Note: the PDK is modified. The flow below ran on ASAP7 with modified .lib files, in which the cells' delays, pin capacitances and power were randomly rescaled. The results are therefore not those of the original ASAP7. The other PDK files (.lef, .gds, wire RC) are unchanged.

**src/rtl/bchecc_syndrome_calc_if.sv**
```systemverilog
// Handshake bundle between the serial codeword source, the syndrome
// calculator and the key-equation solver that consumes the syndromes.
interface bchecc_syndrome_calc_if #(
    parameter int M = 13,
    parameter int T = 15
);
    logic           start_i;
    logic           data_i;
    logic           data_vld_i;
    logic           syn_ack_i;
    logic           busy_o;
    logic [M*T-1:0] syn_o;
    logic           syn_vld_o;
    logic           err_o;

    modport slave (
        input  start_i, data_i, data_vld_i, syn_ack_i,
        output busy_o, syn_o, syn_vld_o, err_o
    );

    modport master (
        output start_i, data_i, data_vld_i, syn_ack_i,
        input  busy_o, syn_o, syn_vld_o, err_o
    );
endinterface

```
**src/rtl/bchecc_syndrome_calc.sv**
```systemverilog
// BCH decoder front end: serial Horner evaluation of the odd syndromes
// S1,S3,..,S(2T-1) of a received codeword over GF(2^M).

// One syndrome accumulator: S <= S*alpha^J + din.
module bchecc_syn_lane #(
    parameter int           M         = 13,
    parameter int           J         = 1,
    parameter logic [M-1:0] PRIM_POLY = 13'h001B
) (
    input  logic         clk_i,
    input  logic         rst_i,
    input  logic         clr,
    input  logic         en,
    input  logic         din,
    output logic [M-1:0] syn,
    output logic [M-1:0] syn_nxt
);
    // Constant multiply by alpha^J, unrolled as J shift-and-reduce steps.
    function automatic logic [M-1:0] mul_alpha_j(input logic [M-1:0] x);
        logic [M-1:0] r;
        r = x;
        for (int i = 0; i < J; i++)
            r = {r[M-2:0], 1'b0} ^ (r[M-1] ? PRIM_POLY : '0);
        return r;
    endfunction

    assign syn_nxt = mul_alpha_j(syn) ^ {{(M-1){1'b0}}, din};

    // Accumulator: cleared on a new codeword, updated on each accepted bit.
    always_ff @(posedge clk_i or posedge rst_i) begin
        if (rst_i)    syn <= '0;
        else if (clr) syn <= '0;
        else if (en)  syn <= syn_nxt;
    end
endmodule

module bchecc_syndrome_calc #(
    parameter int           M         = 13,
    parameter int           T         = 15,
    parameter logic [M-1:0] PRIM_POLY = 13'h001B,
    parameter int           CW_LEN    = 4291,
    parameter int           CNT_W     = 13
) (
    input logic                   clk_i,
    input logic                   rst_i,
    bchecc_syndrome_calc_if.slave bus
);
    typedef enum logic [1:0] {IDLE, ACC, DONE} state_t;

    state_t                state;
    logic [CNT_W-1:0]      cnt;
    logic                  busy;
    logic                  syn_vld;
    logic                  err;
    logic [T-1:0][M-1:0]   syn;
    logic [T-1:0][M-1:0]   syn_nxt;
    logic                  acc_en;
    logic                  last_bit;

    // start_i outranks data in the same cycle; it clears instead.
    assign acc_en   = (state == ACC) && bus.data_vld_i && !bus.start_i;
    assign last_bit = acc_en && (cnt == CNT_W'(CW_LEN - 1));

    for (genvar j = 0; j < T; j++) begin : g_lane
        bchecc_syn_lane #(
            .M         (M),
            .J         (2*j + 1),
            .PRIM_POLY (PRIM_POLY)
        ) u_lane (
            .clk_i   (clk_i),
            .rst_i   (rst_i),
            .clr     (bus.start_i),
            .en      (acc_en),
            .din     (bus.data_i),
            .syn     (syn[j]),
            .syn_nxt (syn_nxt[j])
        );
    end

    // Control FSM with registered busy/valid/error outputs. The error flag is
    // taken from the post-update syndromes so it lines up with syn_vld_o.
    always_ff @(posedge clk_i or posedge rst_i) begin
        if (rst_i) begin
            state   <= IDLE;
            cnt     <= '0;
            busy    <= 1'b0;
            syn_vld <= 1'b0;
            err     <= 1'b0;
        end else if (bus.start_i) begin
            state   <= ACC;
            cnt     <= '0;
            busy    <= 1'b1;
            syn_vld <= 1'b0;
            err     <= 1'b0;
        end else begin
            case (state)
                ACC: begin
                    if (acc_en) cnt <= cnt + 1'b1;
                    if (last_bit) begin
                        state   <= DONE;
                        busy    <= 1'b0;
                        syn_vld <= 1'b1;
                        err     <= |syn_nxt;
                    end
                end
                DONE: begin
                    if (bus.syn_ack_i) begin
                        state   <= IDLE;
                        syn_vld <= 1'b0;
                    end
                end
                default: ;
            endcase
        end
    end

    assign bus.busy_o    = busy;
    assign bus.syn_o     = syn;
    assign bus.syn_vld_o = syn_vld;
    assign bus.err_o     = err;
endmodule
```
**src/flat_wrapper.sv**
```systemverilog
// flat-port wrapper written by rule: the top's interface ports become plain ports
module bchecc_syndrome_calc_flat 
#(
    parameter int           M         = 13,
    parameter int           T         = 15,
    parameter logic [M-1:0] PRIM_POLY = 13'h001B,
    parameter int           CW_LEN    = 4291,
    parameter int           CNT_W     = 13
)
  (clk_i, rst_i, bus_start_i, bus_data_i, bus_data_vld_i, bus_syn_ack_i, bus_busy_o, bus_syn_o, bus_syn_vld_o, bus_err_o);
  bchecc_syndrome_calc_if #(.M(M), .T(T)) bus_i ();
  input logic clk_i;
  input logic rst_i;
  input wire logic [$bits(bus_i.start_i)-1:0] bus_start_i;
  input wire logic [$bits(bus_i.data_i)-1:0] bus_data_i;
  input wire logic [$bits(bus_i.data_vld_i)-1:0] bus_data_vld_i;
  input wire logic [$bits(bus_i.syn_ack_i)-1:0] bus_syn_ack_i;
  output wire logic [$bits(bus_i.busy_o)-1:0] bus_busy_o;
  output wire logic [$bits(bus_i.syn_o)-1:0] bus_syn_o;
  output wire logic [$bits(bus_i.syn_vld_o)-1:0] bus_syn_vld_o;
  output wire logic [$bits(bus_i.err_o)-1:0] bus_err_o;
  assign bus_i.start_i = bus_start_i;
  assign bus_i.data_i = bus_data_i;
  assign bus_i.data_vld_i = bus_data_vld_i;
  assign bus_i.syn_ack_i = bus_syn_ack_i;
  assign bus_busy_o = bus_i.busy_o;
  assign bus_syn_o = bus_i.syn_o;
  assign bus_syn_vld_o = bus_i.syn_vld_o;
  assign bus_err_o = bus_i.err_o;
  bchecc_syndrome_calc #(.M(M), .T(T), .PRIM_POLY(PRIM_POLY), .CW_LEN(CW_LEN), .CNT_W(CNT_W)) u_core (.clk_i(clk_i), .rst_i(rst_i), .bus(bus_i));
endmodule
```
**config.mk**
```make
export PLATFORM = asap7
export DESIGN_NAME = bchecc_syndrome_calc_flat
export DESIGN_NICKNAME = d
export VERILOG_FILES = /design/src/rtl/bchecc_syndrome_calc_if.sv /design/src/rtl/bchecc_syndrome_calc.sv /design/src/flat_wrapper.sv
export SDC_FILE = /design/constraint.sdc
export NUM_CORES = 1
export LEC_CHECK = 0
export ABC_AREA = 1
export BC_NLDM_LIB_FILES = /design/modified/asap7sc7p5t_AO_RVT_FF_nldm_211120.lib /design/modified/asap7sc7p5t_INVBUF_RVT_FF_nldm_220122.lib /design/modified/asap7sc7p5t_OA_RVT_FF_nldm_211120.lib /design/modified/asap7sc7p5t_SIMPLE_RVT_FF_nldm_211120.lib /design/modified/asap7sc7p5t_SEQ_RVT_FF_nldm_220123.lib
export BUFFER_PORTS_ARGS = -buffer_cell BUFx2_ASAP7_75t_R
export CAP_MARGIN = 5
export CORE_UTILIZATION = 50
export CORNER = BC
export CTS_CLUSTER_SIZE = 30
export DETAILED_ROUTE_END_ITERATION = 8
export GPL_TIMING_DRIVEN = 0
export HOLD_SLACK_MARGIN = 5.0
export PLACE_DENSITY = 0.83
export SLEW_MARGIN = 20
export SYNTH_ARGS = -nofsm -noshare
export SYNTH_HDL_FRONTEND = slang
export SYNTH_HIERARCHICAL = 1
export SYNTH_MINIMUM_KEEP_SIZE = 0
export SYNTH_SLANG_ARGS = --single-unit
```
**constraint.sdc**
```tcl
# times in ps, capacitances in fF
create_clock -name clk_i -period 440 [get_ports clk_i]
set_clock_uncertainty 15 [all_clocks]
set_input_delay 132 -clock clk_i [delete_from_list [all_inputs] [get_ports clk_i]]
set_output_delay 132 -clock clk_i [all_outputs]
set_load 3 [all_outputs]
```
**asap7_excerpts/config.mk**
```make
# Excerpt of asap7/config.mk
# A value set with ?= is a default, which the design's own settings replace.
export DONT_USE_CELLS          = *x1p*_ASAP7* *xp*_ASAP7*
export DONT_USE_CELLS          += SDF* ICG*
export MIN_ROUTING_LAYER       ?= M2
export MIN_CLK_ROUTING_LAYER   ?= M4
export MAX_ROUTING_LAYER       ?= M7
```
**asap7_excerpts/tech.lef**
```lef
# Excerpt of asap7/lef/asap7_tech_1x_201209.lef
LAYER M1
  TYPE ROUTING ;
  DIRECTION VERTICAL ;
  PITCH 0.036 ;
  WIDTH 0.018 ;
END M1
LAYER M2
  TYPE ROUTING ;
  DIRECTION HORIZONTAL ;
  WIDTH 0.018 ;
  PITCH 0.045 0.036 ;
END M2
LAYER M3
  TYPE ROUTING ;
  DIRECTION VERTICAL ;
  PITCH 0.036 ;
  WIDTH 0.018 ;
END M3
LAYER M4
  TYPE ROUTING ;
  DIRECTION HORIZONTAL ;
  PITCH 0.048 ;
  WIDTH 0.024 ;
END M4
LAYER M5
  TYPE ROUTING ;
  DIRECTION VERTICAL ;
  PITCH 0.048 ;
  WIDTH 0.024 ;
END M5
LAYER M6
  TYPE ROUTING ;
  DIRECTION HORIZONTAL ;
  PITCH 0.064 ;
  WIDTH 0.032 ;
END M6
LAYER M7
  TYPE ROUTING ;
  DIRECTION VERTICAL ;
  PITCH 0.064 ;
  WIDTH 0.032 ;
  TYPE ROUTING ;
  DIRECTION VERTICAL ;
END M7
# Excerpt of asap7/lef/asap7sc7p5t_28_R_1x_220121a.lef
SITE asap7sc7p5t
  CLASS CORE ;
  SIZE 0.054 BY 0.270 ;
END asap7sc7p5t
```
**asap7_excerpts/setRC.tcl**
```tcl
# Excerpt of asap7/setRC.tcl
# kohm/um and fF/um, for estimates until the routed wires are extracted.
set_layer_rc -layer M2 -resistance 4.62311E-02 -capacitance 1.84542E-01
set_layer_rc -layer M3 -resistance 3.63251E-02 -capacitance 1.53955E-01
set_layer_rc -layer M4 -resistance 2.03083E-02 -capacitance 1.89434E-01
set_layer_rc -layer M5 -resistance 1.93005E-02 -capacitance 1.71593E-01
set_layer_rc -layer M6 -resistance 1.18619E-02 -capacitance 1.76146E-01
set_layer_rc -layer M7 -resistance 1.25311E-02 -capacitance 1.47030E-01
set_wire_rc -signal -resistance 3.23151E-02 -capacitance 1.73323E-01
set_wire_rc -clock -resistance 5.13971E-02 -capacitance 1.44549E-01
```
**asap7_excerpts/modified/cells.lib**
```liberty
/* Modified .lib (not the original ASAP7 values) */
/* An excerpt, not the whole library; the values are the modified ones that the flow read. Cells:
   for some kinds of gate, the type with the most instances after synthesis of the first run. It
   also covers part of the worst setup path after layout of the first run. Delay tables are given
   for some arcs of that path, cut to the rows and columns near its slews and loads. Further tables
   are examples, with their first few index points only. Units and nominal conditions, the same in
   each file, are given once. Other cells, attributes and tables are omitted. */
/* /design/modified/asap7sc7p5t_AO_RVT_FF_nldm_211120.lib (modified) */
library (asap7sc7p5t_AO_RVT_FF_nldm_211120) {
  delay_model : table_lookup;
  capacitive_load_unit (1,ff);
  leakage_power_unit : "1pW";
  time_unit : "1ps";
  voltage_unit : "1V";
  nom_voltage : 0.77;
  lu_table_template (delay_template_7x7_x1) {
    variable_1 : input_net_transition;
    variable_2 : total_output_net_capacitance;
  }
  cell (AOI21x1_ASAP7_75t_R) {
    area : 0.11664;
    leakage_power () {
      value : 109.07;
    }
    pin (Y) {
      direction : output;
      function : "(!A1 * !B) + (!A2 * !B)";
      timing () {
        related_pin : "A1";
        timing_sense : negative_unate;
        timing_type : combinational;
        cell_rise (delay_template_7x7_x1) {
          index_1 ("5, 10, 20");
          index_2 ("0.36, 0.72");
          values ( \
            "8.17635, 9.59599", \
            "9.46444, 11.0426", \
            "11.2268, 13.044" \
          );
        }
      }
    }
    pin (A1) {
      direction : input;
      capacitance : 1.31418;
    }
    pin (A2) {
      direction : input;
      capacitance : 1.15516;
    }
    pin (B) {
      direction : input;
      capacitance : 1.31612;
    }
  }
}
/* /design/modified/asap7sc7p5t_INVBUF_RVT_FF_nldm_220122.lib (modified) */
library (asap7sc7p5t_INVBUF_RVT_FF_nldm_211120) {
  lu_table_template (delay_template_7x7_x1) {
    variable_1 : input_net_transition;
    variable_2 : total_output_net_capacitance;
  }
  cell (BUFx6f_ASAP7_75t_R) {
    area : 0.1458;
    leakage_power () {
      value : 396.614;
    }
    pin (Y) {
      direction : output;
      function : "A";
      timing () {
        related_pin : "A";
        timing_sense : positive_unate;
        timing_type : combinational;
        cell_rise (delay_template_7x7_x1) {
          index_1 ("10, 20, 40, 80");
          index_2 ("2.88, 5.76, 11.52");
          values ( \
            "17.9848, 20.3679, 24.4738", \
            "21.5595, 23.9701, 28.0938", \
            "26.4567, 28.9349, 33.1619", \
            "32.8077, 35.433, 39.8012" \
          );
        }
      }
    }
    pin (A) {
      direction : input;
      capacitance : 1.19984;
    }
  }
  cell (INVx1_ASAP7_75t_R) {
    area : 0.04374;
    leakage_power () {
      value : 79.2574;
    }
    pin (Y) {
      direction : output;
      function : "!A";
    }
    pin (A) {
      direction : input;
      capacitance : 0.60167;
    }
  }
  cell (INVx2_ASAP7_75t_R) {
    area : 0.05832;
    pin (Y) {
      direction : output;
      function : "!A";
      timing () {
        related_pin : "A";
        timing_sense : negative_unate;
        timing_type : combinational;
        cell_rise (delay_template_7x7_x1) {
          index_1 ("10, 20");
          index_2 ("1.44, 2.88, 5.76");
          values ( \
            "9.29063, 12.6233, 18.249", \
            "12.2232, 16.6691, 23.4416" \
          );
        }
      }
    }
    pin (A) {
      direction : input;
      capacitance : 1.162;
    }
  }
}
/* /design/modified/asap7sc7p5t_OA_RVT_FF_nldm_211120.lib (modified) */
library (asap7sc7p5t_OA_RVT_FF_nldm_211120) {
  lu_table_template (delay_template_7x7_x1) {
    variable_1 : input_net_transition;
    variable_2 : total_output_net_capacitance;
  }
  power_lut_template (power_template_7x7_x1) {
    variable_1 : input_transition_time;
    variable_2 : total_output_net_capacitance;
  }
  cell (OAI21x1_ASAP7_75t_R) {
    area : 0.11664;
    leakage_power () {
      value : 152.93;
    }
    pin (Y) {
      direction : output;
      function : "(!A1 * !A2) + (!B)";
      timing () {
        related_pin : "A1";
        timing_sense : negative_unate;
        timing_type : combinational;
        cell_rise (delay_template_7x7_x1) {
          index_1 ("20, 40");
          index_2 ("1.44, 2.88, 5.76, 11.52");
          values ( \
            "15.5117, 19.9328, 28.1206, 44.2715", \
            "20.0825, 25.7569, 35.3324, 51.5548" \
          );
        }
      }
      internal_power () {
        related_pin : "B";
        when : "(!A1 * A2)";
        rise_power (power_template_7x7_x1) {
          index_1 ("5, 10, 20");
          index_2 ("0.72, 1.44, 2.88");
          values ( \
            "0.304865, 0.31076, 0.318959", \
            "0.297803, 0.30136, 0.308876", \
            "0.297887, 0.300587, 0.303399" \
          );
        }
      }
    }
    pin (A1) {
      direction : input;
      capacitance : 1.00376;
    }
    pin (A2) {
      direction : input;
      capacitance : 0.873925;
    }
    pin (B) {
      direction : input;
      capacitance : 1.1169;
    }
  }
}
/* /design/modified/asap7sc7p5t_SIMPLE_RVT_FF_nldm_211120.lib (modified) */
library (asap7sc7p5t_SIMPLE_RVT_FF_nldm_250407) {
  lu_table_template (delay_template_7x7) {
    variable_1 : input_net_transition;
    variable_2 : total_output_net_capacitance;
  }
  power_lut_template (power_template_7x7) {
    variable_1 : input_transition_time;
    variable_2 : total_output_net_capacitance;
  }
  cell (AND2x2_ASAP7_75t_R) {
    area : 0.08748;
    cell_leakage_power : 189.176;
    leakage_power () {
      value : 189.176;
    }
    pin (Y) {
      direction : output;
      function : "(A * B)";
      timing () {
        related_pin : "B";
        timing_sense : positive_unate;
        timing_type : combinational;
        cell_rise (delay_template_7x7) {
          index_1 ("10, 20");
          index_2 ("1.44, 2.88");
          values ( \
            "17.6081, 20.3587", \
            "20.5414, 23.2905" \
          );
        }
      }
    }
    pin (A) {
      direction : input;
      capacitance : 0.486353;
    }
    pin (B) {
      direction : input;
      capacitance : 0.496229;
    }
  }
  cell (NAND2x1_ASAP7_75t_R) {
    area : 0.08748;
    cell_leakage_power : 156.999;
    leakage_power () {
      value : 156.999;
    }
    pin (Y) {
      direction : output;
      function : "(!A) + (!B)";
      timing () {
        related_pin : "A";
        timing_sense : negative_unate;
        timing_type : combinational;
        cell_rise (delay_template_7x7) {
          index_1 ("10, 20, 40");
          index_2 ("0.72, 1.44, 2.88");
          values ( \
            "11.0849, 13.4617, 18.0856", \
            "14.5073, 17.3353, 22.1415", \
            "19.4611, 23.0957, 29.358" \
          );
        }
      }
      internal_power () {
        related_pin : "B";
        rise_power (power_template_7x7) {
          index_1 ("5, 10");
          index_2 ("0.72, 1.44, 2.88");
          values ( \
            "0.163165, 0.178392, 0.192325", \
            "0.148816, 0.162027, 0.177394" \
          );
        }
      }
    }
    pin (A) {
      direction : input;
      capacitance : 1.01424;
    }
    pin (B) {
      direction : input;
      capacitance : 1.01572;
    }
  }
  cell (NOR2x1_ASAP7_75t_R) {
    area : 0.08748;
    cell_leakage_power : 67.4332;
    leakage_power () {
      value : 67.4332;
    }
    pin (Y) {
      direction : output;
      function : "(!A * !B)";
      timing () {
        related_pin : "A";
        timing_sense : negative_unate;
        timing_type : combinational;
        cell_fall (delay_template_7x7) {
          index_1 ("10, 20");
          index_2 ("1.44, 2.88");
          values ( \
            "15.5177, 20.7483", \
            "19.7097, 25.4947" \
          );
        }
      }
    }
    pin (A) {
      direction : input;
      capacitance : 1.13302;
    }
    pin (B) {
      direction : input;
      capacitance : 1.14836;
    }
  }
  cell (OR2x2_ASAP7_75t_R) {
    area : 0.08748;
    cell_leakage_power : 232.822;
    leakage_power () {
      value : 232.822;
    }
    pin (Y) {
      direction : output;
      function : "(A) + (B)";
      timing () {
        related_pin : "A";
        timing_sense : positive_unate;
        timing_type : combinational;
        cell_rise (delay_template_7x7) {
          index_1 ("5, 10");
          index_2 ("1.44, 2.88");
          values ( \
            "23.8538, 27.7871", \
            "26.4601, 30.3833" \
          );
        }
      }
    }
    pin (A) {
      direction : input;
      capacitance : 0.430589;
    }
    pin (B) {
      direction : input;
      capacitance : 0.429032;
    }
  }
  cell (TIEHIx1_ASAP7_75t_R) {
    area : 0.04374;
    cell_leakage_power : 1.55672;
    leakage_power () {
      value : 1.55672;
    }
    pin (H) {
      direction : output;
      function : "1";
    }
  }
  cell (XOR2x2_ASAP7_75t_R) {
    area : 0.16038;
    cell_leakage_power : 400.609;
    leakage_power () {
      value : 400.609;
    }
    pin (Y) {
      direction : output;
      function : "(A * !B) + (!A * B)";
      timing () {
        related_pin : "A";
        timing_sense : non_unate;
        timing_type : combinational;
        cell_rise (delay_template_7x7) {
          index_1 ("5, 10");
          index_2 ("1.44, 2.88, 5.76");
          values ( \
            "38.4923, 42.8002, 50.1337", \
            "40.9374, 45.2522, 52.5841" \
          );
        }
      }
    }
    pin (A) {
      direction : input;
      capacitance : 0.995826;
    }
    pin (B) {
      direction : input;
      capacitance : 1.08174;
    }
  }
}
/* /design/modified/asap7sc7p5t_SEQ_RVT_FF_nldm_220123.lib (modified) */
library (asap7sc7p5t_SEQ_RVT_FF_nldm_220123) {
  lu_table_template (delay_template_7x7) {
    variable_1 : input_net_transition;
    variable_2 : total_output_net_capacitance;
  }
  power_lut_template (passive_power_template_7x1) {
    variable_1 : input_transition_time;
  }
  cell (DFFASRHQNx1_ASAP7_75t_R) {
    area : 0.37908;
    leakage_power () {
      value : 303.167;
    }
    pin (QN) {
      direction : output;
      function : "IQN";
      timing () {
        related_pin : "CLK";
        timing_sense : non_unate;
        timing_type : rising_edge;
        cell_rise (delay_template_7x7) {
          index_1 ("5, 10, 20");
          index_2 ("0.72, 1.44");
          values ( \
            "42.8549, 46.9519", \
            "44.6124, 48.7212", \
            "47.7535, 51.8627" \
          );
        }
      }
    }
    pin (CLK) {
      direction : input;
      capacitance : 0.518247;
      internal_power () {
        when : "(!D * !RESETN * !SETN * !QN)";
        rise_power (passive_power_template_7x1) {
          index_1 ("5, 10, 20");
          values ( \
            "0.17394, 0.171423, 0.168985" \
          );
        }
      }
    }
    pin (D) {
      direction : input;
      capacitance : 0.642132;
    }
    pin (RESETN) {
      direction : input;
      capacitance : 0.826996;
    }
    pin (SETN) {
      direction : input;
      capacitance : 1.19939;
    }
    ff (IQN,IQNN) {
      clear : "!SETN";
      clocked_on : "CLK";
      next_state : "!D";
      preset : "!RESETN";
    }
  }
}
```
The following results are with the modified .lib, not the original.
# [Use of the excerpt's cells after synthesis of the first run]
[synth_cells_by_type] cell_type="NAND2x1" count=1135 total_area_um2=99.290
[synth_cells_by_type] cell_type="OAI21x1" count=338 total_area_um2=39.424
[synth_cells_by_type] cell_type="INVx1" count=304 total_area_um2=13.297
[synth_cells_by_type] cell_type="NOR2x1" count=234 total_area_um2=20.470
[synth_cells_by_type] cell_type="AND2x2" count=219 total_area_um2=19.158
[synth_cells_by_type] cell_type="DFFASRHQNx1" count=212 total_area_um2=80.365
[synth_cells_by_type] cell_type="INVx2" count=130 total_area_um2=7.582
[synth_cells_by_type] cell_type="XOR2x2" count=86 total_area_um2=13.793
[synth_cells_by_type] cell_type="BUFx6f" count=60 total_area_um2=8.748
[synth_cells_by_type] cell_type="AOI21x1" count=41 total_area_um2=4.782
[synth_cells_by_type] cell_type="OR2x2" count=16 total_area_um2=1.400
[synth_cells_by_type] cell_type="TIEHIx1" count=16 total_area_um2=0.700
[synth_cells_by_type] cell_type="types not in the excerpt (29)" count=646 total_area_um2=85.658
[synth_cells_by_type] cell_type="total" count=3437 total_area_um2=394.666

# [Slew, load and delay along the final worst setup path of the first run]
# With extracted wires. A load is pins plus wire; the timer also models wire resistance, so a delay can differ from the table's value at that load.
[layout_path_start] path_type="register to register" launch_clk_at_ps=95.7
[layout_arcs] cell_type="DFFASRHQNx1" arc="CLK->QN" edges="rise->rise" wire_delay_in_ps=0.0 input_slew_ps=17.9 load_fF=1.36 cell_delay_ps=50.7
[layout_arcs] cell_type="BUFx6f" arc="A->Y" edges="rise->rise" wire_delay_in_ps=0.1 input_slew_ps=20.6 load_fF=8.49 cell_delay_ps=25.4
[layout_arcs] cell_type="BUFx6f" arc="A->Y" edges="rise->rise" wire_delay_in_ps=0.2 input_slew_ps=18.3 load_fF=5.27 cell_delay_ps=22.6
[layout_arcs] cell_type="AND2x2" arc="B->Y" edges="rise->rise" wire_delay_in_ps=1.3 input_slew_ps=13.5 load_fF=2.12 cell_delay_ps=19.8
[layout_arcs] cell_type="OAI21x1" arc="A2->Y" edges="rise->fall" wire_delay_in_ps=0.2 input_slew_ps=12.4 load_fF=4.46 cell_delay_ps=16.7
[layout_arcs] cell_type="NAND2x2" arc="A->Y" edges="fall->rise" wire_delay_in_ps=0.3 input_slew_ps=36.9 load_fF=6.37 cell_delay_ps=29.0
[layout_arcs] cell_type="NOR2x1" arc="B->Y" edges="rise->fall" wire_delay_in_ps=1.0 input_slew_ps=35.6 load_fF=1.06 cell_delay_ps=18.3
[layout_arcs] cell_type="OAI21x1" arc="A1->Y" edges="fall->rise" wire_delay_in_ps=0.1 input_slew_ps=24.8 load_fF=4.25 cell_delay_ps=25.2
[layout_arcs] cell_type="BUFx6f" arc="A->Y" edges="rise->rise" wire_delay_in_ps=0.4 input_slew_ps=36.7 load_fF=2.89 cell_delay_ps=25.6
[layout_arcs] cell_type="NAND3x1" arc="B->Y" edges="rise->fall" wire_delay_in_ps=0.4 input_slew_ps=10.2 load_fF=1.12 cell_delay_ps=9.8
[layout_arcs] cell_type="NAND2x1" arc="B->Y" edges="fall->rise" wire_delay_in_ps=0.1 input_slew_ps=19.4 load_fF=2.47 cell_delay_ps=18.5
[layout_arcs] cell_type="OAI21x1" arc="B->Y" edges="rise->fall" wire_delay_in_ps=0.3 input_slew_ps=24.6 load_fF=0.58 cell_delay_ps=10.9
[layout_arcs] cell_type="AND2x2" arc="B->Y" edges="fall->fall" wire_delay_in_ps=0.0 input_slew_ps=12.6 load_fF=1.68 cell_delay_ps=18.4
[layout_arcs] cell_type="INVx1" arc="A->Y" edges="fall->rise" wire_delay_in_ps=0.1 input_slew_ps=8.7 load_fF=1.11 cell_delay_ps=10.9
[layout_arcs] cell_type="NOR2x1" arc="A->Y" edges="rise->fall" wire_delay_in_ps=0.0 input_slew_ps=13.7 load_fF=1.52 cell_delay_ps=17.3
[layout_arcs] cell_type="NAND2x1" arc="B->Y" edges="fall->rise" wire_delay_in_ps=0.2 input_slew_ps=19.7 load_fF=1.26 cell_delay_ps=14.2
[layout_arcs] cell_type="NOR2x1" arc="B->Y" edges="rise->fall" wire_delay_in_ps=0.1 input_slew_ps=16.8 load_fF=1.15 cell_delay_ps=14.6
[layout_arcs] cell_type="NAND2x1" arc="A->Y" edges="fall->rise" wire_delay_in_ps=0.1 input_slew_ps=18.2 load_fF=1.15 cell_delay_ps=15.5
[layout_arcs] cell_type="NOR2x1" arc="A->Y" edges="rise->fall" wire_delay_in_ps=0.1 input_slew_ps=16.8 load_fF=1.91 cell_delay_ps=20.0
[layout_arcs] cell_type="AND2x2" arc="B->Y" edges="fall->fall" wire_delay_in_ps=0.5 input_slew_ps=23.6 load_fF=2.65 cell_delay_ps=23.4
[layout_arcs] cell_type="NAND2x2" arc="B->Y" edges="fall->rise" wire_delay_in_ps=0.6 input_slew_ps=12.0 load_fF=1.60 cell_delay_ps=10.1
[layout_arcs] cell_type="OAI21x1" arc="A1->Y" edges="rise->fall" wire_delay_in_ps=0.3 input_slew_ps=16.7 load_fF=1.21 cell_delay_ps=9.4
[layout_arcs] cell_type="INVx2" arc="A->Y" edges="fall->rise" wire_delay_in_ps=0.1 input_slew_ps=14.1 load_fF=0.75 cell_delay_ps=8.7
[layout_capture] arrival_time_ps=537.4 t_required_ps=500.2 setup_slack_ps=-37.1

The following results are with the modified .lib, not the original.
==> impl_summary.txt, run 1 <==
----------------------------------------------------
[Die]
  Full die area ... 906 µm²
  Core ar. ... 779 µm²
  DIE HEIGHT ... 30.1 µm
  Initial core utilization ... 0.506
  Placement Rows ... 103
  Floorplan die width ... 30.1 µm
  Num ports ... 204

[Worst setup path]
  Crit path to ... u_core/bus.err_o
  Reg-to-reg setup timing slack ... -37 ps
  Path length in cells of the critical path ... 22
  Worst Path Required ... 500 ps
  Slowest-stage cell, CP ... DFFASRHQNx1_ASAP7_75t_R
  Delay-heaviest family, CP ... simple AND/OR/NAND/NOR gates
  Worst-path fanout max ... 6
  Category of the most critical setup path ... reg -> reg
  Critical path buffers and inverters ... 5
  Critical path startpoint ... u_core/g_lane[12].u_lane/syn[11]
  R2r worst-path depth ... 22
  Cells traversed along the worst timing path ... BUFx6f > BUFx6f > AND2x2 > OAI21x1 > NAND2x2 > NOR2x1 > OAI21x1 > BUFx6f > NAND3x1 > NAND2x1 > OAI21x1 > AND2x2 > INVx1 > NOR2x1 > NAND2x1 > NOR2x1 > NAND2x1 > NOR2x1 > AND2x2 > NAND2x2 > OAI21x1 > INVx2
  Reg-to-Reg Start ... u_core/g_lane[12].u_lane/syn[11]
  Kind of start point of the critical path ... flip-flop
  Max stage delay on crit path ... 51 ps
  Crit Reg-Reg Endpoint ... u_core/bus.err_o
  CP Capture Type ... flip-flop
  Critical path data arrival time ... 537 ps

[GRT]
  Number of global-route vias before repair ... 25300
  Overall track demand over capacity in global routing ... 0.103
  Total overflow reported by the global router ... 0
  First-pass GRT wire length ... 12400 µm
  Maximum number of pins on one net before global-route repair ... 37

[Drt]
  Vias after detailed routing ... 27000
  Post-detailed-route count of antenna-violating nets ... 0
  Routed wire length per instance ... 1.87 µm
  Via-per-instance ratio ... 6.52
  Final routed wirelength across all metal layers ... 7730 µm
  DRT iter0 DRCs ... 431
  First-pass detailed-route iteration total ... 4
  Count of unresolved DRC violations after routing ... 0

[Final layout]
  Area added between synthesis and finish ... 10.2%
  Final core utilization ... 0.558
  ANT cells ... 0
  Total non-filler cell area in the finished layout ... 435 µm²
  Share of post-route cells with drive strength above 1 ... 0.311
  Number of fillers in the final layout ... 4191
  Net count, final ... 3880

[Timing]
  Worst relative slew slack ... 0.446
  Setup repair after global routing missed its margin ... true
  Slew at the pin with the worst max-slew slack ... 177 ps
  Count of pins over their slew limit ... 0
  Achievable frequency ... 2100 MHz
  Final setup violation count ... 1
  Final worst path period need ... 477 ps
  Period Utilization, post-route ... 1.08
  Final worst slack ... -37.1 ps
  Total Neg Setup Slack ... -37.1 ps
  Final Hold Violating Endpoints ... 0

[Placed design]
  Placed wire-length estimate after detailed placement ... 6310 µm
  Worst setup timing slack at the placement stage ... -205 ps
  Number of I/O port buffers ... 203
  Final weighted congestion in routability-driven placement ... 0.598
  Post-placement cell area ... 426 µm²

[Clocking]
  Number of buffers on the longest clock path ... 3
  Root buffer cell ... BUFx8_ASAP7_75t_R
  Num Clock Sinks ... 212
  Clock transition at the register clock pins on the worst setup and hold paths after CTS ... 18 ps
  # H-tree levels ... 1
  Total CTS buffers ... 16
  Clock latency on the worst-skew pair ... 96 ps
  TritonCTS clock tree ... done
  Quantity of hold-fixing buffers added after cts ... 0

[Synth]
  Flip-flop and latch count after synthesis ... 212
  Mean instance size in the synthesized netlist ... 0.115 µm²
  Asr flop ratio synth ... 1.00
  Post-synthesis instance area ... 395 µm²
  Count of cell types in the netlist ... 41
  Most frequently used flop master after synthesis ... DFFASRHQNx1_ASAP7_75t_R
  Post-Syn Instances ... 3437
  Proportion of synthesized chip area in sequential cells ... 0.204
  Number of warnings issued by yosys ... 48

[Flow run]
  Max cap viols ... 0

[Run status]
  Violated checks ... negative setup slack
  Result of the run ... finished with violations

[Hold path]
  Hold wc startpoint ... u_core/g_lane[0].u_lane/syn[5]
  Worst hold path class ... reg -> reg

----------------------------------------------------
## what timing repair did
action	4_1_cts	5_1_grt
resized for setup	31	11
pin swaps	26	14
cloned	1	0
endpoints found under the setup margin	62	17
setup buffers	13	6
## Yosys cell counts (24+ instances only)
library cell | instances | share of area
AND2x2_ASAP7_75t_R | 219 | 0.049
AND3x1_ASAP7_75t_R | 36 | 0.0080
AOI21x1_ASAP7_75t_R | 41 | 0.012
BUFx2_ASAP7_75t_R | 45 | 0.0083
BUFx6f_ASAP7_75t_R | 60 | 0.022
DFFASRHQNx1_ASAP7_75t_R | 212 | 0.20
INVx1_ASAP7_75t_R | 304 | 0.034
INVx2_ASAP7_75t_R | 130 | 0.019
INVx3_ASAP7_75t_R | 24 | 0.0044
INVx4_ASAP7_75t_R | 34 | 0.0075
NAND2x1_ASAP7_75t_R | 1135 | 0.25
NAND2x2_ASAP7_75t_R | 166 | 0.061
NOR2x1_ASAP7_75t_R | 234 | 0.052
NOR2x2_ASAP7_75t_R | 24 | 0.0089
OAI21x1_ASAP7_75t_R | 338 | 0.10
OAI22x1_ASAP7_75t_R | 83 | 0.031
XNOR2x2_ASAP7_75t_R | 30 | 0.012
XOR2x1_ASAP7_75t_R | 32 | 0.014
XOR2x2_ASAP7_75t_R | 86 | 0.035
## cell type report
type | count | area (µm²) | area share
Timing Repair Buffer | 223 | 16.9 | 0.0388
Inverter | 524 | 29.7 | 0.0683
Tap cell | 258 | 7.52 | 0.0173
Clock inverter | 8 | 0.656 | 0.00151
Sequential cell | 212 | 80.4 | 0.185
Buffer | 151 | 19.7 | 0.0453
Multi-Input combinational cell | 2534 | 266 | 0.611
Tie cell | 212 | 9.27 | 0.0213
Clock buffer | 18 | 5.09 | 0.0117
## cell families (layout without fill, tap and decap cells)
kind of cell	count (synthesis)	in the layout	synth area share
AO/OA/AOI/OAI	507	507	0.155
XOR/XNOR	151	151	0.0627
buffers and inverters	675	924	0.125
flip-flops	212	212	0.204
other	16	212	0.00177
AND/OR/NAND/NOR	1876	1876	0.452
## worst min path at each step
stage                                            endpoint  cells past startpoint
after detailed placement  u_core/g_lane[0].u_lane/syn[12]                      1
after CTS                  u_core/g_lane[0].u_lane/syn[6]                      1
final                      u_core/g_lane[0].u_lane/syn[6]                      1
after global routing       u_core/g_lane[0].u_lane/syn[6]                      1
after global placement     u_core/g_lane[0].u_lane/syn[6]                      1
after floorplan           u_core/g_lane[0].u_lane/syn[12]                      1
## state kept, by name, indices dropped and copies added, names as in the netlist
signal and flops:
u_core/g_lane.u_lane/syn 195, u_core/cnt 13, u_core/state 2, u_core/bus.busy_o 1
u_core/bus.err_o 1
## worst reg2reg max path, stage delays in order, from the launching register on
cell,delay (ps)
DFFASRHQNx1_ASAP7_75t_R,51
BUFx6f_ASAP7_75t_R,26
BUFx6f_ASAP7_75t_R,23
AND2x2_ASAP7_75t_R,21
OAI21x1_ASAP7_75t_R,17
NAND2x2_ASAP7_75t_R,29
NOR2x1_ASAP7_75t_R,19
OAI21x1_ASAP7_75t_R,25
BUFx6f_ASAP7_75t_R,26
NAND3x1_ASAP7_75t_R,10
NAND2x1_ASAP7_75t_R,19
OAI21x1_ASAP7_75t_R,11
AND2x2_ASAP7_75t_R,18
INVx1_ASAP7_75t_R,11
NOR2x1_ASAP7_75t_R,17
NAND2x1_ASAP7_75t_R,14
NOR2x1_ASAP7_75t_R,15
NAND2x1_ASAP7_75t_R,16
NOR2x1_ASAP7_75t_R,20
AND2x2_ASAP7_75t_R,24
NAND2x2_ASAP7_75t_R,11
OAI21x1_ASAP7_75t_R,10
INVx2_ASAP7_75t_R,9
## cells in the final DEF, fill, tap and decap left out, drive strengths merged
cell type / count
OAI22: 83
XOR2: 118
AND4: 5
INV: 532
AOI211: 1
DFFASRHQN: 212
BUF: 392
AO21: 20
AOI21: 41
AND3: 41
NAND2: 1301
NOR3: 1
XNOR2: 33
AO32: 3
AO22: 20
AND2: 231
OR2: 16
NOR2: 258
TIEHI: 212
NAND3: 23
OAI21: 338
OA211: 1
## per-stage QoR
step | hold slack [ps] | cells
global route | 26.8 | 4140
CTS | 25.6 | 4134
global placement | 28.6 | 4094
detailed placement | 29.3 | 4094
finish | 24.9 | 4140
floorplan | 27.1 | 3633
## per-layer routing
| metal | global-route usage | vias up | wire, µm |
|---|---|---|---|
| M1 | - | 10900 | - |
| M2 | 0.240 | 14800 | 2950 |
| M3 | 0.224 | 1085 | 4030 |
| M4 | 0.0153 | 168 | 559 |
| M5 | 0.0159 | 2 | 186 |
| M6 | 0 | 0 | 0 |
| M7 | 0 | - | 0 |
Power of run 1 is left out: the tool's default activity adds up to more than one toggle a clock period on the data nets, which glitch-free logic cannot reach.
==> run 2: changes to the inputs <==
--- a/config.mk
+++ b/config.mk
@@ -9,5 +9,5 @@
 export BC_NLDM_LIB_FILES = /design/modified/asap7sc7p5t_AO_RVT_FF_nldm_211120.lib /design/modified/asap7sc7p5t_INVBUF_RVT_FF_nldm_220122.lib /design/modified/asap7sc7p5t_OA_RVT_FF_nldm_211120.lib /design/modified/asap7sc7p5t_SIMPLE_RVT_FF_nldm_211120.lib /design/modified/asap7sc7p5t_SEQ_RVT_FF_nldm_220123.lib
 export BUFFER_PORTS_ARGS = -buffer_cell BUFx2_ASAP7_75t_R
-export CAP_MARGIN = 5
+export CAP_MARGIN = 20
 export CORE_UTILIZATION = 50
 export CORNER = BC
@@ -23,2 +23,3 @@
 export SYNTH_MINIMUM_KEEP_SIZE = 0
 export SYNTH_SLANG_ARGS = --single-unit
+export TNS_END_PERCENT = 50
--- a/constraint.sdc
+++ b/constraint.sdc
@@ -4,3 +4,3 @@
 set_input_delay 132 -clock clk_i [delete_from_list [all_inputs] [get_ports clk_i]]
 set_output_delay 132 -clock clk_i [all_outputs]
-set_load 3 [all_outputs]
+set_load 5 [all_outputs]
The following results are with the modified .lib, not the original.
==> run 2 against run 1 <==
- the run still ends with negative setup slack unresolved
- non-clock buffer count grew 27
- register-to-register slack gained 3 ps
- core utilization grew 0.73 points
- critical path type unchanged
- critical endpoint unchanged
- largest cell class unchanged
==> impl_summary.txt, run 2 (synthesis results as in run 1) <==
----------------------------------------------------
[Clocking]
  Num Clock Sinks ... 212 (unchanged)
  Total CTS buffers ... 16 (unchanged)
  Root buffer cell ... BUFx8_ASAP7_75t_R (unchanged)
  # H-tree levels ... 1 (unchanged)
  Number of buffers on the longest clock path ... 3 (unchanged)
  Quantity of hold-fixing buffers added after cts ... 0 (unchanged)
  Clock latency on the worst-skew pair ... 94 ps (was 96 ps)
  Clock transition at the register clock pins on the worst setup and hold paths after CTS ... 21 ps (was 18 ps)
  TritonCTS clock tree ... done (unchanged)

[Timing]
  Final worst path period need ... 474 ps (was 477 ps)
  Setup repair after global routing missed its margin ... true (unchanged)
  Final setup violation count ... 1 (unchanged)
  Slew at the pin with the worst max-slew slack ... 176 ps (was 177 ps)
  Final worst slack ... -34.2 ps (was -37.1 ps)
  Achievable frequency ... 2110 MHz (was 2100 MHz)
  Worst relative slew slack ... 0.450 (was 0.446)
  Count of pins over their slew limit ... 0 (unchanged)
  Final Hold Violating Endpoints ... 0 (unchanged)
  Period Utilization, post-route ... 1.08 (about the same)

[Final layout]
  Share of post-route cells with drive strength above 1 ... 0.326 (was 0.311)
  Net count, final ... 3907 (was 3880)
  Largest register FFs ... 195 (unchanged)
  Commonest cells after routing, fill and taps aside ... NAND2x1_ASAP7_75t_R, OAI21x1_ASAP7_75t_R, INVx1_ASAP7_75t_R, BUFx2_ASAP7_75t_R, NOR2x1_ASAP7_75t_R (unchanged)
  ANT cells ... 0 (unchanged)
  Largest registers ... u_core/g_lane.u_lane/syn x195, u_core/cnt x13, u_core/state x2 (unchanged)
  Number of fillers in the final layout ... 4069 (was 4191)
  Multi-input logic area ... 268 µm² (was 266 µm²)
  Area added between synthesis and finish ... 11.7% (was 10.2%)
  Register with the most flip-flops ... u_core/g_lane.u_lane/syn (unchanged)
  Leading cell type in the layout, fill and taps excluded ... NAND2x1_ASAP7_75t_R (unchanged)
  Sequential cell area ... 80.4 µm² (unchanged)

[Run status]
  Violated checks ... negative setup slack (unchanged)
  Result of the run ... finished with violations (unchanged)

[Worst setup path]
  CP Capture Type ... flip-flop (unchanged)
  Kind of start point of the critical path ... flip-flop (unchanged)
  Reg-to-reg setup timing slack ... -34 ps (was -37 ps)
  Worst-path fanout max ... 8 (was 6)
  Critical path data arrival time ... 535 ps (was 537 ps)
  Worst Path Required ... 501 ps (was 500 ps)
  Category of the most critical setup path ... reg -> reg (unchanged)

[Drt]
  First-pass detailed-route iteration total ... 4 (unchanged)
  Vias after detailed routing ... 27100 (was 27000)
  Final routed wirelength across all metal layers ... 7760 µm (was 7730 µm)
  Via-per-instance ratio ... 6.49 (was 6.52)
  Routed wire length per instance ... 1.86 µm (was 1.87 µm)
  Count of unresolved DRC violations after routing ... 0 (unchanged)
  DRT iter0 DRCs ... 311 (was 431)
  Post-detailed-route count of antenna-violating nets ... 0 (unchanged)

[Flow run]
  Max cap viols ... 0 (unchanged)

[Die]
  Full die area ... 906 µm² (unchanged)
  DIE HEIGHT ... 30.1 µm (unchanged)
  Num ports ... 204 (unchanged)
  Floorplan die width ... 30.1 µm (unchanged)
  Core ar. ... 779 µm² (unchanged)
  Initial core utilization ... 0.506 (unchanged)
  Placement Rows ... 103 (unchanged)

[GRT]
  Total overflow reported by the global router ... 0 (unchanged)
  Overall track demand over capacity in global routing ... 0.103 (about the same)
  Maximum number of pins on one net before global-route repair ... 37 (unchanged)
  First-pass GRT wire length ... 12300 µm (was 12400 µm)
  Number of global-route vias before repair ... 25400 (was 25300)

[Placed design]
  Placed wire-length estimate after detailed placement ... 6300 µm (was 6310 µm)
  Number of I/O port buffers ... 203 (unchanged)
  Final weighted congestion in routability-driven placement ... 0.586 (was 0.598)
  Worst setup timing slack at the placement stage ... -200 ps (was -205 ps)

[Hold path]
  Worst hold path class ... reg -> reg (unchanged)

----------------------------------------------------
-- run 2: cell types whose count changed in the layout (fill, tap and decap cells not counted), moves of 9 or more --
cell / before / now
INVx2_ASAP7_75t_R: 127 / 137
INVx1_ASAP7_75t_R: 302 / 293
NAND2x2_ASAP7_75t_R: 187 / 209
BUFx3_ASAP7_75t_R: 29 / 50
NAND2x1_ASAP7_75t_R: 1114 / 1092
-- run 2: metrics by stage --
stage | setup TNS [ps] | area (µm²) | utilization | cells | hold slack, ps
after CTS | -35.3 | 436 | 0.560 | 4150 | 28.9
final | -34.2 | 441 | 0.566 | 4168 | 27.9
after global placement | -17926 | 426 | 0.546 | 4094 | 27.9
after detailed placement | -18476 | 426 | 0.546 | 4094 | 28.7
after floorplan | -11.2 | 403 | - | 3633 | 27.1
after global routing | -50.2 | 441 | 0.566 | 4168 | 29.1
-- run 2: path summary, 6_finish.rpt --
path / start / end / cells after the start
hold reg to reg: u_core/g_lane[0].u_lane/syn[11] / u_core/g_lane[0].u_lane/syn[12] / 1
hold / removal: u_core/g_lane[0].u_lane/syn[11] / u_core/g_lane[0].u_lane/syn[12] / 1
setup reg to reg: u_core/g_lane[12].u_lane/syn[12] / u_core/bus.err_o / 17
max in group asynchronous: rst_i / u_core/cnt[8] / 2
setup / recovery: u_core/g_lane[12].u_lane/syn[12] / u_core/bus.err_o / 17
min in group asynchronous: rst_i / u_core/g_lane[6].u_lane/syn[10] / 2
-- run 2: critical path, stage by stage (launching register included) --
cell and delay [ps]:
DFFASRHQNx1_ASAP7_75t_R 53, BUFx6f_ASAP7_75t_R 29, XOR2x2_ASAP7_75t_R 53, XOR2x2_ASAP7_75t_R 56
NAND2x2_ASAP7_75t_R 14, NAND3x1_ASAP7_75t_R 23, NAND2x2_ASAP7_75t_R 16, XOR2x1_ASAP7_75t_R 35
INVx1_ASAP7_75t_R 18, NOR2x1_ASAP7_75t_R 15, NAND2x1_ASAP7_75t_R 16, NOR2x1_ASAP7_75t_R 16
NAND2x1_ASAP7_75t_R 15, NOR2x1_ASAP7_75t_R 21, AND2x2_ASAP7_75t_R 24, NAND2x2_ASAP7_75t_R 10
OAI21x1_ASAP7_75t_R 9, INVx2_ASAP7_75t_R 9
-- run 2: final cells by class --
| class | instances | share of cell area |
|---|---|---|
| buffer | 151 | 0.0448 |
| timing repair buffer | 250 | 0.0439 |
| clock inverter | 6 | 0.00228 |
| multi-input combinational | 2534 | 0.608 |
| inverter | 524 | 0.0685 |
| sequential | 212 | 0.182 |
| clock buffer | 21 | 0.0122 |
| tie | 212 | 0.0210 |
| tap | 258 | 0.0171 |
-- run 2: per-layer routing --
layer	up-vias	wire [µm]	track usage
M1	11000	-	-
M2	14800	3000	0.242
M3	1126	4010	0.221
M4	155	580	0.0165
M5	0	174	0.0155
M6	0	0	0
M7	-	0	0
-- run 2: timing repair --
action / CTS / global route
setup buffers: 26 / 18
endpoints found under the setup margin: 62 / 11
pin swaps: 46 / 82
gates resized for setup: 40 / 53
cloned: 3 / 0
Power of run 2 is left out for the same reason.
==> run 3: changes to the inputs <==
- CAP_MARGIN: 20 -> not set
- PLACE_DENSITY: 0.83 -> 0.81
- clock period: 440 -> 483 ps (I/O delays scaled with it)
The following results are with the modified .lib, not the original.
==> run 3 against run 2 <==
- the flow now finishes without violations
- die area stayed put
- core utilization is 0.62 points lower
- critical path depth is 2 higher
- non-clock buffer count is 20 lower
- final area is 1.1% lower
- global-route usage is 0.055 points higher
- final cell count is 0.48% lower
- fmax is 0.18% higher
==> impl_summary.txt, run 3 (synthesis results as in run 1) <==
----------------------------------------------------
[Final layout]
  Commonest cells after routing, fill and taps aside ... NAND2x1_ASAP7_75t_R, OAI21x1_ASAP7_75t_R, INVx1_ASAP7_75t_R, BUFx2_ASAP7_75t_R, NOR2x1_ASAP7_75t_R (unchanged)
  Net count, final ... 3887 (was 3907)
  ANT cells ... 0 (unchanged)
  Leading cell type in the layout, fill and taps excluded ... NAND2x1_ASAP7_75t_R (unchanged)
  Largest register FFs ... 195 (unchanged)
  Area added between synthesis and finish ... 10.5% (was 11.7%)
  Number of fillers in the final layout ... 4256 (was 4069)
  Largest registers ... u_core/g_lane.u_lane/syn x195, u_core/cnt x13, u_core/state x2 (unchanged)
  Sequential cell area ... 80.4 µm² (unchanged)
  Register with the most flip-flops ... u_core/g_lane.u_lane/syn (unchanged)
  Final core utilization ... 0.559 (was 0.566)
  Share of post-route cells with drive strength above 1 ... 0.313 (was 0.326)
  Multi-input logic area ... 266 µm² (was 268 µm²)

[Flow run]
  Max cap viols ... 0 (unchanged)

[GRT]
  First-pass GRT wire length ... 12300 µm (about the same)
  Overall track demand over capacity in global routing ... 0.103 (about the same)
  Total overflow reported by the global router ... 0 (unchanged)
  Maximum number of pins on one net before global-route repair ... 37 (unchanged)
  Number of global-route vias before repair ... 24800 (was 25400)

[Placed design]
  Placed wire-length estimate after detailed placement ... 6450 µm (was 6300 µm)
  Number of I/O port buffers ... 203 (unchanged)
  Final weighted congestion in routability-driven placement ... 0.587 (was 0.586)

[Worst setup path]
  Cells traversed along the worst timing path ... BUFx6f > XOR2x2 > XOR2x2 > BUFx6f > OAI21x1 > NAND2x1 > AND2x2 > OAI21x1 > AND2x2 > INVx1 > NOR2x1 > NAND2x1 > NOR2x1 > NAND2x1 > NOR2x1 > AND2x2 > NAND2x1 > OAI21x1 > INVx2 (was BUFx6f > XOR2x2 > XOR2x2 > NAND2x2 > NAND3x1 > NAND2x2 > XOR2x1 > INVx1 > NOR2x1 > NAND2x1 > NOR2x1 > NAND2x1 > NOR2x1 > AND2x2 > NAND2x2 > OAI21x1 > INVx2)
  Critical path data arrival time ... 534 ps (was 535 ps)
  Worst-path fanout max ... 5 (was 8)
  Most common cell on crit path ... NAND2x1_ASAP7_75t_R
  Category of the most critical setup path ... reg -> reg (unchanged)
  Reg-to-Reg Start ... u_core/g_lane[12].u_lane/syn[12] (unchanged)
  Reg-to-reg setup timing slack ... 10 ps (was -34 ps)
  Max stage delay on crit path ... 59 ps (was 56 ps)
  CP Capture Type ... flip-flop (unchanged)
  Worst Path Required ... 543 ps (was 501 ps)
  Crit Reg-Reg Endpoint ... u_core/bus.err_o (unchanged)
  R2r worst-path depth ... 19 (was 17)
  Kind of start point of the critical path ... flip-flop (unchanged)
  Slowest-stage cell, CP ... DFFASRHQNx1_ASAP7_75t_R (was XOR2x2_ASAP7_75t_R)

[Timing]
  Final setup violation count ... 0 (was 1)
  Period Utilization, post-route ... 0.980 (was 1.08)
  Count of pins over their slew limit ... 0 (unchanged)
  Final Hold Violating Endpoints ... 0 (unchanged)
  Slew at the pin with the worst max-slew slack ... 177 ps (was 176 ps)
  Achievable frequency ... 2110 MHz (about the same)
  Final worst path period need ... 473 ps (was 474 ps)
  Setup repair after global routing missed its margin ... true (unchanged)
  Worst relative slew slack ... 0.445 (was 0.450)

[Clocking]
  Number of buffers on the longest clock path ... 3 (unchanged)
  Clock transition at the register clock pins on the worst setup and hold paths after CTS ... 20 ps (was 21 ps)
  Total CTS buffers ... 16 (unchanged)
  TritonCTS clock tree ... done (unchanged)
  Root buffer cell ... BUFx8_ASAP7_75t_R (unchanged)
  Num Clock Sinks ... 212 (unchanged)
  Clock latency on the worst-skew pair ... 93 ps (was 94 ps)
  Quantity of hold-fixing buffers added after cts ... 0 (unchanged)
  # H-tree levels ... 1 (unchanged)

[Drt]
  DRT iter0 DRCs ... 373 (was 311)
  Routed wire length per instance ... 1.88 µm (was 1.86 µm)
  First-pass detailed-route iteration total ... 4 (unchanged)
  Post-detailed-route count of antenna-violating nets ... 0 (unchanged)
  Via-per-instance ratio ... 6.52 (was 6.49)
  Vias after detailed routing ... 27000 (was 27100)
  Final routed wirelength across all metal layers ... 7810 µm (was 7760 µm)
  Sum of routed wire segments on M2 ... 3130 µm (was 3000 µm)
  M4 layer wire length in the routed design ... 562 µm (was 580 µm)
  Count of unresolved DRC violations after routing ... 0 (unchanged)
  Routed M3 length ... 3920 µm (was 4010 µm)

[Hold path]
  Worst hold path class ... reg -> reg (unchanged)
  Hold wc startpoint ... u_core/g_lane[0].u_lane/syn[5] (was u_core/g_lane[0].u_lane/syn[11])
  Hold Path Depth ... 1 (unchanged)
  Sink of the worst hold path ... u_core/g_lane[0].u_lane/syn[6] (was u_core/g_lane[0].u_lane/syn[12])

[Die]
  Floorplan die width ... 30.1 µm (unchanged)
  Num ports ... 204 (unchanged)
  Full die area ... 906 µm² (unchanged)
  Core ar. ... 779 µm² (unchanged)
  Initial core utilization ... 0.506 (unchanged)
  Placement Rows ... 103 (unchanged)
  DIE HEIGHT ... 30.1 µm (unchanged)

[Run status]
  Result of the run ... completed (was finished with violations)

----------------------------------------------------
run 3: cell count changes in the layout (fill, tap and decap cells not counted), moves of 6 or more:
cell	change
NAND2x2_ASAP7_75t_R	-22
AND2x4_ASAP7_75t_R	-6
AND2x2_ASAP7_75t_R	+6
NOR2x2_ASAP7_75t_R	-6
BUFx3_ASAP7_75t_R	-12
NAND2x1_ASAP7_75t_R	+22
NOR2x1_ASAP7_75t_R	+6
INVx2_ASAP7_75t_R	-9
INVx1_ASAP7_75t_R	+9
BUFx6f_ASAP7_75t_R	-8
run 3: how the worst max path moves through the flow:
| stage | from | end | slack [ps] | depth (start not counted) |
|---|---|---|---|---|
| after detailed placement | bus_start_i | u_core/g_lane[12].u_lane/syn[11] | -169 | 9 |
| after global placement | bus_start_i | u_core/g_lane[12].u_lane/syn[11] | -170 | 9 |
| final | u_core/g_lane[12].u_lane/syn[12] | u_core/bus.err_o | 10 | 19 |
| after global routing | u_core/g_lane[12].u_lane/syn[12] | u_core/bus.err_o | -9 | 20 |
| after floorplan | bus_start_i | u_core/g_lane[12].u_lane/syn[10] | 29 | 8 |
| after CTS | u_core/g_lane[12].u_lane/syn[12] | u_core/bus.err_o | -9 | 20 |
run 3: repair_timing:
action	in CTS	in global routing
gates cloned	0	2
pin swaps	0	42
setup buffers	1	24
setup endpoints to repair	47	28
resized for setup	4	37
endpoints found under the hold margin	0	0
run 3: cell type report:
| type | instances | share of cell area |
|---|---|---|
| plain buffers | 151 | 0.0451 |
| clock buffers | 22 | 0.0128 |
| clock inverters | 5 | 0.00117 |
| inverters | 524 | 0.0682 |
| multi-input cells | 2534 | 0.610 |
| flip-flops and latches | 212 | 0.184 |
| well taps | 258 | 0.0173 |
| tie cells | 212 | 0.0213 |
| repair buffers | 230 | 0.0396 |
run 3: critical path: cells and delay by family, from the launching register on:
family | cells | cell delay (ps)
and+or+nand+nor | 10 | 171
xor gates and xnor gates | 2 | 102
AOI/OAI and AO/OA | 3 | 29
buffers and inverters | 4 | 74
DFF | 1 | 59
run 3: per-layer routing:
layer,part of all wire,up-vias,GRT usage
M1,-,10900,-
M4,0.072,154,0.0153
M6,0,0,0
M7,0,-,0
M2,0.40,14800,0.252
M3,0.50,1154,0.217
M5,0.024,0,0.0143
run 3: per-stage QoR:
| step | instance area, µm² | instances | setup WS (ps) | TNS (ps) | hold slack [ps] |
|---|---|---|---|---|---|
| floorplan | 403 | 3633 | 28.8 | 0 | 27.1 |
| global placement | 426 | 4094 | -170 | -13250 | 28.0 |
| detailed placement | 426 | 4094 | -169 | -13225 | 28.3 |
| CTS | 432 | 4122 | -8.82 | -8.82 | 27.1 |
| global route | 436 | 4148 | -9.19 | -9.19 | 25.8 |
| finish | 436 | 4148 | 9.66 | 0 | 24.8 |
Power of run 3 is left out for the same reason.
